$ cat config.mk
export PLATFORM = asap7
export DESIGN_NAME = id_hazard_scheduler_flat
export DESIGN_NICKNAME = d
export VERILOG_FILES = /design/src/rtl/id_hazard_if.sv /design/src/rtl/id_hazard_scheduler.sv /design/src/flat_wrapper.sv
export SDC_FILE = /design/constraint.sdc
export NUM_CORES = 1
export LEC_CHECK = 0
export BUFFER_PORTS_ARGS = -buffer_cell BUFx4_ASAP7_75t_R
export CAP_MARGIN = 5
export CORE_MARGIN = 1.5
export CORE_UTILIZATION = 55
export CORNER = WC
export DETAILED_ROUTE_END_ITERATION = 12
export GPL_TIMING_DRIVEN = 0
export PLACE_DENSITY = 0.75
export SYNTH_ARGS = -nofsm -noshare
export SYNTH_HDL_FRONTEND = slang
export SYNTH_SLANG_ARGS = --single-unit
$ cat constraint.sdc
# times in ps, capacitances in fF
create_clock -name clk -period 589 [get_ports clk]
set_input_delay 117.8 -clock clk [delete_from_list [all_inputs] [get_ports clk]]
set_output_delay 117.8 -clock clk [all_outputs]
set_load 2 [all_outputs]
$ cat src/rtl/id_hazard_if.sv
// Decode-stage hazard bus between the decode stage (master) and the hazard scheduler (slave).
// HAZARD_STATS_EN adds the stall/flush statistics outputs.
interface id_hazard_if;
    logic        pipe_hold;
    logic        id_valid;
    logic [4:0]  id_rs_addr;
    logic        id_rs_used;
    logic [4:0]  id_rt_addr;
    logic        id_rt_used;
    logic        id_wr_en;
    logic [4:0]  id_wr_addr;
    logic        id_redirect;
    logic        id_stall;
    logic        ex_bubble;
    logic        if_flush;
    logic [31:0] busy_mask;
    logic        hazard_timeout;
`ifdef HAZARD_STATS_EN
    logic [31:0] stat_stall_cycles;
    logic [31:0] stat_flushes;

    modport master (
        output pipe_hold, id_valid, id_rs_addr, id_rs_used, id_rt_addr, id_rt_used,
               id_wr_en, id_wr_addr, id_redirect,
        input  id_stall, ex_bubble, if_flush, busy_mask, hazard_timeout,
               stat_stall_cycles, stat_flushes
    );
    modport slave (
        input  pipe_hold, id_valid, id_rs_addr, id_rs_used, id_rt_addr, id_rt_used,
               id_wr_en, id_wr_addr, id_redirect,
        output id_stall, ex_bubble, if_flush, busy_mask, hazard_timeout,
               stat_stall_cycles, stat_flushes
    );
`else
    modport master (
        output pipe_hold, id_valid, id_rs_addr, id_rs_used, id_rt_addr, id_rt_used,
               id_wr_en, id_wr_addr, id_redirect,
        input  id_stall, ex_bubble, if_flush, busy_mask, hazard_timeout
    );
    modport slave (
        input  pipe_hold, id_valid, id_rs_addr, id_rs_used, id_rt_addr, id_rt_used,
               id_wr_en, id_wr_addr, id_redirect,
        output id_stall, ex_bubble, if_flush, busy_mask, hazard_timeout
    );
`endif
endinterface

$ cat src/rtl/id_hazard_scheduler.sv
// Decode-stage register-hazard scheduler: countdown scoreboard, stall/bubble/flush generation, stall watchdog.
// Optional statistics counters enabled by defining HAZARD_STATS_EN.
module id_hazard_scheduler #(
    parameter int unsigned HAZARD_WINDOW = 2,
    parameter int unsigned MAX_STALL     = 15
) (
    input logic         clk,
    input logic         rst,
    id_hazard_if.slave  bus
);

    typedef enum logic {RUN, STALL} state_e;

    localparam logic [2:0] LOAD_VAL = 3'(HAZARD_WINDOW);
    localparam logic [7:0] MAX_RUN  = 8'(MAX_STALL);

    logic [2:0]  cnt [1:31];
    logic [31:0] busy;
    logic        hazard;
    logic        issue_wr;
    state_e      state_q, state_d;
    logic [7:0]  stall_run_q, stall_run_d;
    logic        timeout_q, timeout_d;

    // busy[0] is hard-wired low, so indexing with a $0 source never flags a hazard.
    always_comb begin
        busy = '0;
        for (int i = 1; i < 32; i++) busy[i] = (cnt[i] != 3'd0);
    end

    assign hazard = bus.id_valid &
                    ((bus.id_rs_used & busy[bus.id_rs_addr]) |
                     (bus.id_rt_used & busy[bus.id_rt_addr]));

    assign bus.id_stall       = bus.pipe_hold | hazard;
    assign bus.ex_bubble      = hazard & ~bus.pipe_hold;
    assign bus.if_flush       = bus.id_valid & bus.id_redirect & ~bus.id_stall;
    assign bus.busy_mask      = busy;
    assign bus.hazard_timeout = timeout_q;

    assign issue_wr = bus.id_valid & ~bus.id_stall & bus.id_wr_en & (bus.id_wr_addr != 5'd0);

    // NOTE: the scoreboard is a bank of flops, not a RAM, so it must be cleared by reset.
    always_ff @(posedge clk or negedge rst) begin
        if (!rst) begin
            for (int i = 1; i < 32; i++) cnt[i] <= 3'd0;
        end else if (!bus.pipe_hold) begin
            for (int i = 1; i < 32; i++) begin
                if (issue_wr && bus.id_wr_addr == 5'(i)) cnt[i] <= LOAD_VAL;
                else if (cnt[i] != 3'd0)                 cnt[i] <= cnt[i] - 3'd1;
            end
        end
    end

    // NOTE: every variable is given a default first so no path through this block infers a latch.
    always_comb begin
        state_d     = state_q;
        stall_run_d = stall_run_q;
        timeout_d   = timeout_q;
        if (!bus.pipe_hold) begin
            if (hazard) begin
                state_d = STALL;
                if (stall_run_q != 8'hFF) stall_run_d = stall_run_q + 8'd1;
            end else begin
                state_d     = RUN;
                stall_run_d = 8'd0;
            end
            if (stall_run_d >= MAX_RUN) timeout_d = 1'b1;
        end
    end

    // NOTE: sequential state uses non-blocking assignments so all flops update from pre-edge values.
    always_ff @(posedge clk or negedge rst) begin
        if (!rst) begin
            state_q     <= RUN;
            stall_run_q <= 8'd0;
            timeout_q   <= 1'b0;
        end else begin
            state_q     <= state_d;
            stall_run_q <= stall_run_d;
            timeout_q   <= timeout_d;
        end
    end

`ifdef HAZARD_STATS_EN
    logic [31:0] stall_cycles_q, flushes_q;

    always_ff @(posedge clk or negedge rst) begin
        if (!rst) begin
            stall_cycles_q <= 32'd0;
            flushes_q      <= 32'd0;
        end else begin
            if (bus.ex_bubble) stall_cycles_q <= stall_cycles_q + 32'd1;
            if (bus.if_flush)  flushes_q      <= flushes_q + 32'd1;
        end
    end

    assign bus.stat_stall_cycles = stall_cycles_q;
    assign bus.stat_flushes      = flushes_q;
`endif

endmodule

$ cat src/flat_wrapper.sv
// flat-port wrapper written by rule: the top's interface ports become plain ports
module id_hazard_scheduler_flat 
#(
    parameter int unsigned HAZARD_WINDOW = 2,
    parameter int unsigned MAX_STALL     = 15
)
  (clk, rst, bus_pipe_hold, bus_id_valid, bus_id_rs_addr, bus_id_rs_used, bus_id_rt_addr, bus_id_rt_used, bus_id_wr_en, bus_id_wr_addr, bus_id_redirect, bus_id_stall, bus_ex_bubble, bus_if_flush, bus_busy_mask, bus_hazard_timeout);
  id_hazard_if bus_i ();
  input logic clk;
  input logic rst;
  input wire logic [$bits(bus_i.pipe_hold)-1:0] bus_pipe_hold;
  input wire logic [$bits(bus_i.id_valid)-1:0] bus_id_valid;
  input wire logic [$bits(bus_i.id_rs_addr)-1:0] bus_id_rs_addr;
  input wire logic [$bits(bus_i.id_rs_used)-1:0] bus_id_rs_used;
  input wire logic [$bits(bus_i.id_rt_addr)-1:0] bus_id_rt_addr;
  input wire logic [$bits(bus_i.id_rt_used)-1:0] bus_id_rt_used;
  input wire logic [$bits(bus_i.id_wr_en)-1:0] bus_id_wr_en;
  input wire logic [$bits(bus_i.id_wr_addr)-1:0] bus_id_wr_addr;
  input wire logic [$bits(bus_i.id_redirect)-1:0] bus_id_redirect;
  output wire logic [$bits(bus_i.id_stall)-1:0] bus_id_stall;
  output wire logic [$bits(bus_i.ex_bubble)-1:0] bus_ex_bubble;
  output wire logic [$bits(bus_i.if_flush)-1:0] bus_if_flush;
  output wire logic [$bits(bus_i.busy_mask)-1:0] bus_busy_mask;
  output wire logic [$bits(bus_i.hazard_timeout)-1:0] bus_hazard_timeout;
  assign bus_i.pipe_hold = bus_pipe_hold;
  assign bus_i.id_valid = bus_id_valid;
  assign bus_i.id_rs_addr = bus_id_rs_addr;
  assign bus_i.id_rs_used = bus_id_rs_used;
  assign bus_i.id_rt_addr = bus_id_rt_addr;
  assign bus_i.id_rt_used = bus_id_rt_used;
  assign bus_i.id_wr_en = bus_id_wr_en;
  assign bus_i.id_wr_addr = bus_id_wr_addr;
  assign bus_i.id_redirect = bus_id_redirect;
  assign bus_id_stall = bus_i.id_stall;
  assign bus_ex_bubble = bus_i.ex_bubble;
  assign bus_if_flush = bus_i.if_flush;
  assign bus_busy_mask = bus_i.busy_mask;
  assign bus_hazard_timeout = bus_i.hazard_timeout;
  id_hazard_scheduler #(.HAZARD_WINDOW(HAZARD_WINDOW), .MAX_STALL(MAX_STALL)) u_core (.clk(clk), .rst(rst), .bus(bus_i));
endmodule
# Word-level counts from Yosys, hierarchy flattened
# Cells that the tools add are included.
# op_classes
bitwise_logic	13
n_addsub	32
eq_ne	32
reduce_logical	126
mux	69
order_cmp	3
# ops
cell	count
$mux 3	62
$reduce_bool 3->1	31
$sub 3x1->3 const B	31
$eq 5x5->1 const B	16
$reduce_and 2->1	32
$reduce_bool 2->1	31
$eq 5x4->1 const B	8
$logic_and 1x1->1	31
$mux 8	3
$eq 5x3->1 const B	4
$lt 5x6->1 const B	2
$bmux 1 s5	2
$eq 5x2->1 const B	2
$and 1x1->1	9
$add 8x1->8 const B	1
$ge 8x4->1 const B	1
$ne 8x8->1 const B	1
$eq 5x1->1 const B	1
$reduce_bool 5->1	1
$mux 1	2
$not 1->1	2
$or 1x1->1	2
# word_totals
input_bits	23
output_inout_bits	36
register_bits	102
elab_cells	308

# Depth between registers and ports, before layout
# Gate-level depths: netlist of the first run.
# depth
depth_word	14
mapped_depth	12
depth_no_buf	8

# Worst setup path before layout of the first run
# No wires, ideal clock.
# synth_timing
path_kind	input -> output
from	in bus_id_rt_addr[1]
to	out bus_id_stall
stages	10
path_buffers	3
t_arrival_ps	538.0
required_time_ps	471.2
setup_slack_ps	-66.8
cell_sequence	BUFx6f AND2x2 AO22x1 OR4x1 OA211x2 OA221x2 OR2x2 BUFx6f BUFx6f AO21x1
# synth_between
elab_chain_len	6
# synth_rtl
element	line	rtl
start, declared	flat_wrapper.sv:15	input wire logic [$bits(bus_i.id_rt_addr)-1:0] bus_id_rt_addr;
$bmux 1 s5	id_hazard_scheduler.sv:33	(bus.id_rt_used & busy[bus.id_rt_addr]));
$mux 1 (not written as such)	id_hazard_scheduler.sv:33	
$and 1x1->1	id_hazard_scheduler.sv:33	
$or 1x1->1	id_hazard_scheduler.sv:32	((bus.id_rs_used & busy[bus.id_rs_addr]) |
$and 1x1->1	id_hazard_scheduler.sv:31	assign hazard = bus.id_valid &
$or 1x1->1	id_hazard_scheduler.sv:35	assign bus.id_stall = bus.pipe_hold | hazard;
end, declared	flat_wrapper.sv:20	output wire logic [$bits(bus_i.id_stall)-1:0] bus_id_stall;
# No other way between the ends. The select of a mux whose other input is x is not followed.

# Final worst setup path of the first run
# layout_timing
from	reg u_core.cnt[50] (netlist bit)
to	out bus_id_stall
# layout_between
elab_chain_len	7
# layout_rtl
element	line	rtl
start, declared	id_hazard_scheduler.sv:17	logic [2:0] cnt [1:31];
start signal, assigned by index	id_hazard_scheduler.sv:49	if (issue_wr && bus.id_wr_addr == 5'(i)) cnt[i] <= LOAD_VAL;
$reduce_bool 3->1 *	id_hazard_scheduler.sv:28	for (int i = 1; i < 32; i++) busy[i] = (cnt[i] != 3'd0);
$bmux 1 s5 (on tied branches)	id_hazard_scheduler.sv:32, id_hazard_scheduler.sv:33	
$mux 1 (on tied branches)	id_hazard_scheduler.sv:32, id_hazard_scheduler.sv:33	
$and 1x1->1 (on tied branches)	id_hazard_scheduler.sv:32, id_hazard_scheduler.sv:33	
$or 1x1->1 *	id_hazard_scheduler.sv:32	
$and 1x1->1 *	id_hazard_scheduler.sv:31	
$or 1x1->1 *	id_hazard_scheduler.sv:35	
# Mark *: on every way between the ends. The rest lies on a longest branch, timed or not. The select of a mux whose other input is x is not followed.

==> results.sh, run 1 <==
export IMPL_period_share_pct=122
export IMPL_num_vias=8479
export IMPL_tightest_slew_ps=113
export IMPL_stdcell_count=1097
export IMPL_fillerInstances=837
export IMPL_synth_cell_area_um2=97.2
export IMPL_coreArea_um2=172
export IMPL_cts_tree="built"
export IMPL_root_buffer="BUFx4"
export IMPL_grtUsageTotal_pct=11.7
export IMPL_syn_instance_count=705
export IMPL_worstPathArrival_ps=602
export IMPL_seqCellArea_um2=38.7
export IMPL_fmax_mhz=1390
export IMPL_drv_slew=0
export IMPL_clk_path_buf_depth=2
export IMPL_fin_nets=1019
export IMPL_seq_area_frac_synth_pct=39.8
export IMPL_pwr_share_clk_pct=17.6
export IMPL_die_area_um2=266
export IMPL_violations="negative setup slack"
export IMPL_dp_hpwl_um=1810
export IMPL_die_w_um=16.3
export IMPL_synthToLayoutAreaGrowth_pct=28.7
export IMPL_power_leakage_nw=1470
export IMPL_grt_max_degree=46
export IMPL_p_int_uw=310
export IMPL_outcome="complete, but fails checks"
export IMPL_path_class="reg2out"
export IMPL_relSlewSlack_pct=64.7
export IMPL_grt_setup_unrepaired="true"
export IMPL_final_common_cell="BUFx2"
export IMPL_end_kind="output port"
export IMPL_diodes=0
export IMPL_cts_sinks=102
export IMPL_setup_viol=85
export IMPL_hold_class="in2async"
export IMPL_fin_crit_ps=720
export IMPL_num_rows=48
export IMPL_multi_input_area_um2=52.1
export IMPL_cts_htree_levels=3
export IMPL_wire_per_inst_um=2.40
export IMPL_drcViolationCount=0
export IMPL_drtIter0Drc=136
export IMPL_io_pins=59
export IMPL_postRouteAntennaNets=0
export IMPL_port_buffers=53
export IMPL_initial_core_util_pct=56.5
export IMPL_grt_overflow=0
export IMPL_ctsHoldBuffers=0
export IMPL_gp_congestion=0.587
export IMPL_fin_setup_tns_ps=-3047
export IMPL_layout_setup_ws_ps=-131
export IMPL_vias_per_cell=7.73
export IMPL_final_cell_mix="BUFx2, DFFASRHQNx1, TIEHIx1, INVx1, BUFx4"
export IMPL_syn_area_per_cell_um2=0.138
export IMPL_finalHoldViolations=0
export IMPL_dr_pass1_iters=4
export IMPL_start_kind="flip-flop"
export IMPL_grt_pass1_wl_um=3950
export IMPL_ys_flop_type="DFFASRHQNx1"
export IMPL_clkTransAtPathRegs_ps=45
export IMPL_synth_seq_cells=102
export IMPL_crit_required_ps=471
export IMPL_skew_ps=8.58
export IMPL_insertion_delay_ps=102
export IMPL_cts_buffers=9
export IMPL_fin_util_pct=72.7
export IMPL_p_switching_uw=208
export IMPL_die_y_um=16.3
export IMPL_dpl_cell_count=957
export IMPL_switching_share_pct=40.1
export IMPL_drv_cap=0
export IMPL_power_frac_seq_pct=29.3
export IMPL_synthArstFlopShare_pct=100
export IMPL_r2r_slack_ps=-55
export IMPL_combPwrFrac_pct=53.1
export IMPL_p_per_area_mw_per_mm2=4150
export IMPL_synth_warning_count=1
export IMPL_synth_cell_type_count=35
export IMPL_peakVddDrop_mv=2.00
export IMPL_routed_wl_um=2630
export IMPL_grt_pass1_vias=7580
export IMPL_critPathMaxFanout=3
export IMPL_drive_gt1_share_pct=34.7
[logic make-up (layout without fill, tap and decap cells)]
group / after synthesis / count (layout) / share of synthesized area (%)
AOI/OAI and AO/OA: 171 / 171 / 21.9
xor gates and xnor gates: 1 / 1 / 0.165
DFF: 102 / 102 / 39.8
and+or+nand+nor: 289 / 289 / 30.1
other: 2 / 103 / 0.0900
buffers and inverters: 140 / 335 / 8.01
[area by class of cell]
type | instances | share of cell area [%]
Timing Repair Buffer | 183 | 13.9
Tie cell | 103 | 3.60
Tap cell | 96 | 2.24
Multi-Input combinational cell | 461 | 41.6
Clock inverter | 4 | 0.431
Inverter | 99 | 3.47
Buffer | 37 | 2.80
Sequential cell | 102 | 30.9
Clock buffer | 12 | 1.09
[path summary, 6_finish.rpt]
check                                           from                         to  cells after the start
min in group clk                        bus_id_valid      u_core.stall_run_q[0]                      3
setup reg to reg                      u_core.cnt[69]             u_core.cnt[49]                     11
max in group asynchronous                        rst             u_core.cnt[37]                      2
setup / recovery                      u_core.cnt[50]               bus_id_stall                      9
hold / removal                                   rst             u_core.cnt[59]                      1
hold reg to reg            u_core.bus.hazard_timeout  u_core.bus.hazard_timeout                      2
[routing by layer]
metal  track usage (%)  wire length, um  share of wire, %  vias up
M1                   -                -                 -     3002
M2                26.2              821                31     4676
M3                24.8             1360                52      738
M4                3.20              387                15       63
M5                2.35               65               2.5        0
M6                   0                0                 0        0
M7                   0                0                 0        -
[state kept, by name, summed over array words and instances (netlist names)]
| register | cells |
|---|---|
| u_core.stall_run_q | 8 |
| u_core.cnt | 93 |
| u_core.bus.hazard_timeout | 1 |
[cells in the mapped netlist (2+ instances only)]
library cell,number,share of area (%)
AND2x2,26,2.3
AND3x1,51,4.6
AND4x1,26,2.7
AND5x1,2,0.24
AO21x1,49,4.4
AO221x1,4,0.60
AO22x1,18,2.4
AO22x2,28,4.2
AO31x2,3,0.72
AO32x1,3,0.36
AOI211x1,8,1.4
AOI21x1,13,1.6
BUFx2,31,2.3
BUFx3,4,0.36
BUFx6f,5,0.75
DFFASRHQNx1,102,40
INVx1,99,4.5
NAND2x1,21,1.9
NAND3x1,39,6.4
NOR2x1,18,1.6
OA211x2,4,0.48
OA21x2,10,1.0
OA221x2,3,0.72
OAI21x1,12,1.4
OAI22x1,15,2.2
OR2x2,17,1.5
OR3x1,49,4.4
OR4x1,35,3.7
OR5x1,4,0.48
[through the flow]
stage | setup WS (ps) | hold slack (ps) | cell area, um2 | power [mW]
after floorplan | -61.5 | 89.0 | 102 | 0.308
after global placement | -175 | 92.7 | 110 | 0.365
after detailed placement | -178 | 93.7 | 111 | 0.370
after CTS | -134 | 12.8 | 122 | 0.501
after global routing | -147 | 8.73 | 125 | 0.537
final | -131 | 13.7 | 125 | 0.520
[timing repair]
item                       in CTS  in global routing
pin swaps                      59                 36
setup endpoints to repair      89                 88
setup buffers                  90                 38
resized for setup              51                 24
hold endpoints to repair        0                  0
gates cloned                    2                  0
[power groups by stage]
stage / clock [mW] / sequential (mW) / combinational (mW)
2_1_floorplan: 0 / 0.168 / 0.140
3_3_place_gp: 0 / 0.171 / 0.194
3_5_place_dp: 0 / 0.172 / 0.198
4_1_cts: 0.0914 / 0.152 / 0.258
5_1_grt: 0.0964 / 0.153 / 0.287
6_report: 0.0917 / 0.152 / 0.276
[critical path, cell delays in order, from the launching register on]
cell         delay, ps
DFFASRHQNx1        112
NAND3x1             28
AO22x1              46
OR4x1               54
OA211x2             59
OA221x2             62
OR2x6               48
BUFx12f             26
AO21x1              36
BUFx6f              30
Power figures use the tool's default switching activity.
==> inputs of run 2 (changes only) <==
- CORE_UTILIZATION: 55 -> 35
- PLACE_DENSITY: 0.75 -> 0.51
==> results.sh, run 2 (same netlist as run 1, synthesis figures left out) <==
export IMPL_routed_wl_um=2830
export IMPL_fin_crit_ps=735
export IMPL_fin_nets=978
export IMPL_skew_ps=10.2
export IMPL_clk_path_buf_depth=2
export IMPL_seqCellArea_um2=38.7
export IMPL_drv_slew=0
export IMPL_drcViolationCount=0
export IMPL_path_class="reg2out"
export IMPL_drtIter0Drc=222
export IMPL_peakVddDrop_mv=2.75
export IMPL_outcome="complete, but fails checks"
export IMPL_placed_area_um2=112
export IMPL_period_share_pct=125
export IMPL_diodes=0
export IMPL_fin_util_pct=44.3
export IMPL_die_y_um=19.7
export IMPL_combPwrFrac_pct=50.7
export IMPL_start_kind="flip-flop"
export IMPL_grt_max_degree=47
export IMPL_grtUsageTotal_pct=8.75
export IMPL_cts_htree_levels=3
export IMPL_vias_per_cell=7.56
export IMPL_root_buffer="BUFx4"
export IMPL_critPathMaxFanout=3
export IMPL_multi_input_area_um2=51.5
export IMPL_dpl_cell_count=983
export IMPL_p_switching_uw=209
export IMPL_hold_class="in2async"
export IMPL_layout_setup_ws_ps=-146
export IMPL_r2r_cells=10
export IMPL_grt_pass1_vias=7552
export IMPL_grt_pass1_wl_um=4230
export IMPL_power_frac_seq_pct=30.4
export IMPL_cts_buffers=9
export IMPL_io_pins=59
export IMPL_top_register="u_core.cnt"
export IMPL_cts_sinks=102
export IMPL_p_per_area_mw_per_mm2=4130
export IMPL_insertion_delay_ps=103
export IMPL_wire_per_inst_um=2.61
export IMPL_die_area_um2=387
export IMPL_stdcell_count=1082
export IMPL_end_kind="output port"
export IMPL_synthToLayoutAreaGrowth_pct=24.9
export IMPL_setup_viol=74
export IMPL_clkTransAtPathRegs_ps=50
export IMPL_fmax_mhz=1360
export IMPL_drv_cap=0
export IMPL_finalHoldViolations=0
export IMPL_postRouteAntennaNets=0
export IMPL_largest_reg_flops=93
export IMPL_drive_gt1_share_pct=31.3
export IMPL_switching_share_pct=41.6
export IMPL_fin_area_um2=121
export IMPL_ctsHoldBuffers=0
export IMPL_r2r_slack_ps=-57
export IMPL_violations="negative setup slack"
export IMPL_dp_hpwl_um=2020
export IMPL_relSlewSlack_pct=62.8
export IMPL_pwr_share_clk_pct=18.9
export IMPL_initial_core_util_pct=35.5
export IMPL_worstPathArrival_ps=617
export IMPL_dr_pass1_iters=6
export IMPL_port_buffers=53
export IMPL_grt_overflow=0
export IMPL_num_vias=8179
export IMPL_num_rows=61
export IMPL_grt_setup_unrepaired="true"
export IMPL_fillerInstances=1419
export IMPL_crit_required_ps=471
export IMPL_gp_congestion=0.595
export IMPL_p_int_uw=292
export IMPL_power_leakage_nw=1360
export IMPL_coreArea_um2=274
export IMPL_final_cell_mix="DFFASRHQNx1, TIEHIx1, BUFx2, INVx1, BUFx4"
export IMPL_tightest_slew_ps=119
export IMPL_die_w_um=19.7
export IMPL_cts_tree="built"
-- run 2: cell types whose count changed in the layout (fill, tap and decap cells not counted), sizes merged --
cell	previous run	this run
BUF	232	189
CKINVDC	1	2
INV	102	103
-- run 2: worst max-delay path, cell delays in order (launching register included) --
cell and delay, ps:
DFFASRHQNx1 105, NAND3x1 31, AO22x1 45, OR4x1 63, OA211x2 58, OA221x2 69
OR2x6 49, BUFx12f 26, AO21x1 36, BUFx6f 31
-- run 2: final cells by class --
class	count	area share, %
Inverter	99	3.58
Timing Repair Buffer	140	10.8
Tie cell	103	3.71
Tap cell	122	2.93
Buffer	39	2.98
Clock inverter	6	0.840
Clock buffer	10	0.924
Multi-Input combinational cell	461	42.4
Sequential cell	102	31.8
-- run 2: worst paths after layout --
kind / startpoint / end
worst max-delay path: u_core.cnt[69] / bus_id_stall
worst min-delay path: rst / u_core.cnt[74]
worst max register to register: u_core.cnt[60] / u_core.cnt[64]
worst min register to register: u_core.bus.hazard_timeout / u_core.bus.hazard_timeout
max in group asynchronous: rst / u_core.cnt[15]
min in group clk: bus_id_valid / u_core.stall_run_q[0]
-- run 2: through the flow --
step | setup TNS (ps) | power [mW] | worst slack (ps) | hold slack [ps]
CTS | -2130 | 0.500 | -144 | 9.71
global placement | -9567 | 0.369 | -181 | 91.9
finish | -2604 | 0.502 | -146 | 10.7
global route | -3368 | 0.522 | -162 | 3.27
detailed placement | -9776 | 0.373 | -182 | 93.5
floorplan | -1543 | 0.308 | -61.5 | 89.0
-- run 2: layer usage --
metal	track usage, %	vias up	wire (um)
M2	20.0	4731	1050
M7	0	-	0
M5	1.59	0	56
M4	1.83	55	238
M6	0	0	0
M1	-	2921	-
M3	18.9	472	1480
-- run 2: power by group through the flow --
| stage | Sequential (mW) | Clock, mW | Combinational, mW |
|---|---|---|---|
| after floorplan | 0.168 | 0 | 0.140 |
| after global placement | 0.171 | 0 | 0.198 |
| after detailed placement | 0.172 | 0 | 0.201 |
| after CTS | 0.152 | 0.0972 | 0.251 |
| after global routing | 0.154 | 0.102 | 0.266 |
| final | 0.152 | 0.0949 | 0.255 |
-- run 2: repair_timing --
item                       in CTS  in global routing
setup buffers                  77                  8
gates resized for setup        32                 13
cloned                          1                  0
pin swaps                      20                  1
setup endpoints to repair      89                 90
==> inputs of run 3 (changes only) <==
- CORE_UTILIZATION: 35 -> 50
- PLACE_DENSITY: 0.51 -> 0.69
- RECOVER_POWER: default -> 100
==> results.sh, run 3 (same netlist as run 1, synthesis figures left out) <==
export IMPL_ctsHoldBuffers=0
export IMPL_grtUsageTotal_pct=10.9
export IMPL_skew_ps=7.96
export IMPL_coreArea_um2=192
export IMPL_wire_per_inst_um=2.45
export IMPL_final_cell_mix="BUFx2, DFFASRHQNx1, TIEHIx1, INVx1, BUFx4"
export IMPL_grt_overflow=0
export IMPL_fmax_mhz=1370
export IMPL_power_leakage_nw=1370
export IMPL_pwr_share_clk_pct=17.6
export IMPL_clk_path_buf_depth=2
export IMPL_die_area_um2=287
export IMPL_p_per_area_mw_per_mm2=4170
export IMPL_p_switching_uw=208
export IMPL_drtIter0Drc=175
export IMPL_combPwrFrac_pct=52.1
export IMPL_grt_max_degree=47
export IMPL_start_kind="flip-flop"
export IMPL_worstPathArrival_ps=612
export IMPL_grt_setup_unrepaired="true"
export IMPL_clkTransAtPathRegs_ps=46
export IMPL_finalHoldViolations=0
export IMPL_dr_pass1_iters=4
export IMPL_dp_hpwl_um=1860
export IMPL_hold_class="in2async"
export IMPL_synthToLayoutAreaGrowth_pct=24.4
export IMPL_cts_htree_levels=3
export IMPL_fin_crit_ps=730
export IMPL_seqCellArea_um2=38.7
export IMPL_top_register="u_core.cnt"
export IMPL_cts_tree="built"
export IMPL_critPathMaxFanout=4
export IMPL_diodes=0
export IMPL_insertion_delay_ps=102
export IMPL_fin_util_pct=63.0
export IMPL_initial_core_util_pct=50.7
export IMPL_switching_share_pct=41.1
export IMPL_peakVddDrop_mv=1.80
export IMPL_grt_pass1_wl_um=3960
export IMPL_crit_required_ps=471
export IMPL_fillerInstances=1001
export IMPL_p_int_uw=296
export IMPL_num_vias=8305
export IMPL_period_share_pct=124
export IMPL_total_power_uw=505
export IMPL_drv_cap=0
export IMPL_largest_reg_flops=93
export IMPL_vias_per_cell=7.74
export IMPL_fin_nets=989
export IMPL_final_common_cell="BUFx2"
export IMPL_drcViolationCount=0
export IMPL_path_class="reg2out"
export IMPL_end_kind="output port"
export IMPL_violations="max-slew violations, negative setup slack"
export IMPL_outcome="complete, but fails checks"
export IMPL_io_pins=59
export IMPL_cts_buffers=9
export IMPL_cts_sinks=102
export IMPL_postRouteAntennaNets=0
export IMPL_drv_slew=13
export IMPL_setup_viol=68
export IMPL_grt_pass1_vias=7528
export IMPL_port_buffers=53
export IMPL_die_y_um=16.9
export IMPL_tightest_slew_ps=320
export IMPL_num_rows=51
export IMPL_gp_congestion=0.583
export IMPL_hold_slack_ps=14.4
export IMPL_relSlewSlack_pct=-0.119
export IMPL_power_frac_seq_pct=30.3
export IMPL_multi_input_area_um2=51.5
export IMPL_drive_gt1_share_pct=31.7
export IMPL_root_buffer="BUFx4"
export IMPL_routed_wl_um=2630
export IMPL_die_w_um=16.9
export IMPL_layout_setup_ws_ps=-141
-- run 3: cell types whose count changed in the layout (fill, tap and decap cells not counted), sizes merged --
cell     change
BUF         +11
CKINVDC      -2
INV          +2
-- run 3: timing repair --
action	4_1_cts	5_1_grt
setup endpoints to repair	89	69
resized for setup	28	20
pin swaps	25	17
setup buffers	79	17
-- run 3: final cells by class --
| type | instances | share of cell area, % |
|---|---|---|
| timing repair buffer | 151 | 11.3 |
| sequential | 102 | 32.0 |
| tie | 103 | 3.73 |
| tap | 102 | 2.46 |
| inverter | 99 | 3.59 |
| multi-input combinational | 461 | 42.6 |
| clock buffer | 10 | 0.904 |
| buffer | 39 | 2.94 |
| clock inverter | 6 | 0.458 |
-- run 3: metal layers --
| metal | GRT usage (%) | routed length, um | vias up |
|---|---|---|---|
| M3 | 23.3 | 1340 | 692 |
| M2 | 24.2 | 869 | 4622 |
| M1 | - | - | 2943 |
| M5 | 1.65 | 41 | 0 |
| M6 | 0 | 0 | 0 |
| M7 | 0 | 0 | - |
| M4 | 3.82 | 383 | 48 |
-- run 3: final timing paths --
kind / endpoint / from / slack (ps) / cells past startpoint
max: bus_id_stall / u_core.cnt[83] / -141 / 9
min: u_core.cnt[67] / rst / 14 / 1
max reg2reg: u_core.cnt[49] / u_core.cnt[83] / -64 / 11
min reg2reg: u_core.bus.hazard_timeout / u_core.bus.hazard_timeout / 98 / 2
max in group asynchronous: u_core.cnt[9] / rst / 356 / 2
min in group clk: u_core.stall_run_q[3] / bus_id_valid / 77 / 3
-- run 3: power groups by stage --
| stage | sequential (mW) | combinational (mW) | clock (mW) |
|---|---|---|---|
| 6_report | 0.153 | 0.263 | 0.0889 |
| 5_1_grt | 0.154 | 0.273 | 0.0941 |
| 3_3_place_gp | 0.171 | 0.195 | 0 |
| 3_5_place_dp | 0.173 | 0.200 | 0 |
| 2_1_floorplan | 0.168 | 0.140 | 0 |
| 4_1_cts | 0.154 | 0.250 | 0.0893 |
-- run 3: per-stage QoR --
step	area [um2]	worst slack, ps	cells	TNS [ps]
after detailed placement	111	-172	963	-8673
final	121	-141	1073	-2190
after global routing	121	-159	1073	-2856
after CTS	120	-138	1056	-1496
after global placement	110	-171	961	-8547
after floorplan	102	-61.5	806	-1543
-- run 3: worst max-delay path, cell delays in order (launching register included) --
cell and delay [ps]:
DFFASRHQNx1 98, AND3x1 69, AOI211x1 41, OR4x1 63, AO21x1 34, OA221x2 60
OR2x6 49, BUFx12f 27, AO21x1 37, BUFx6f 31
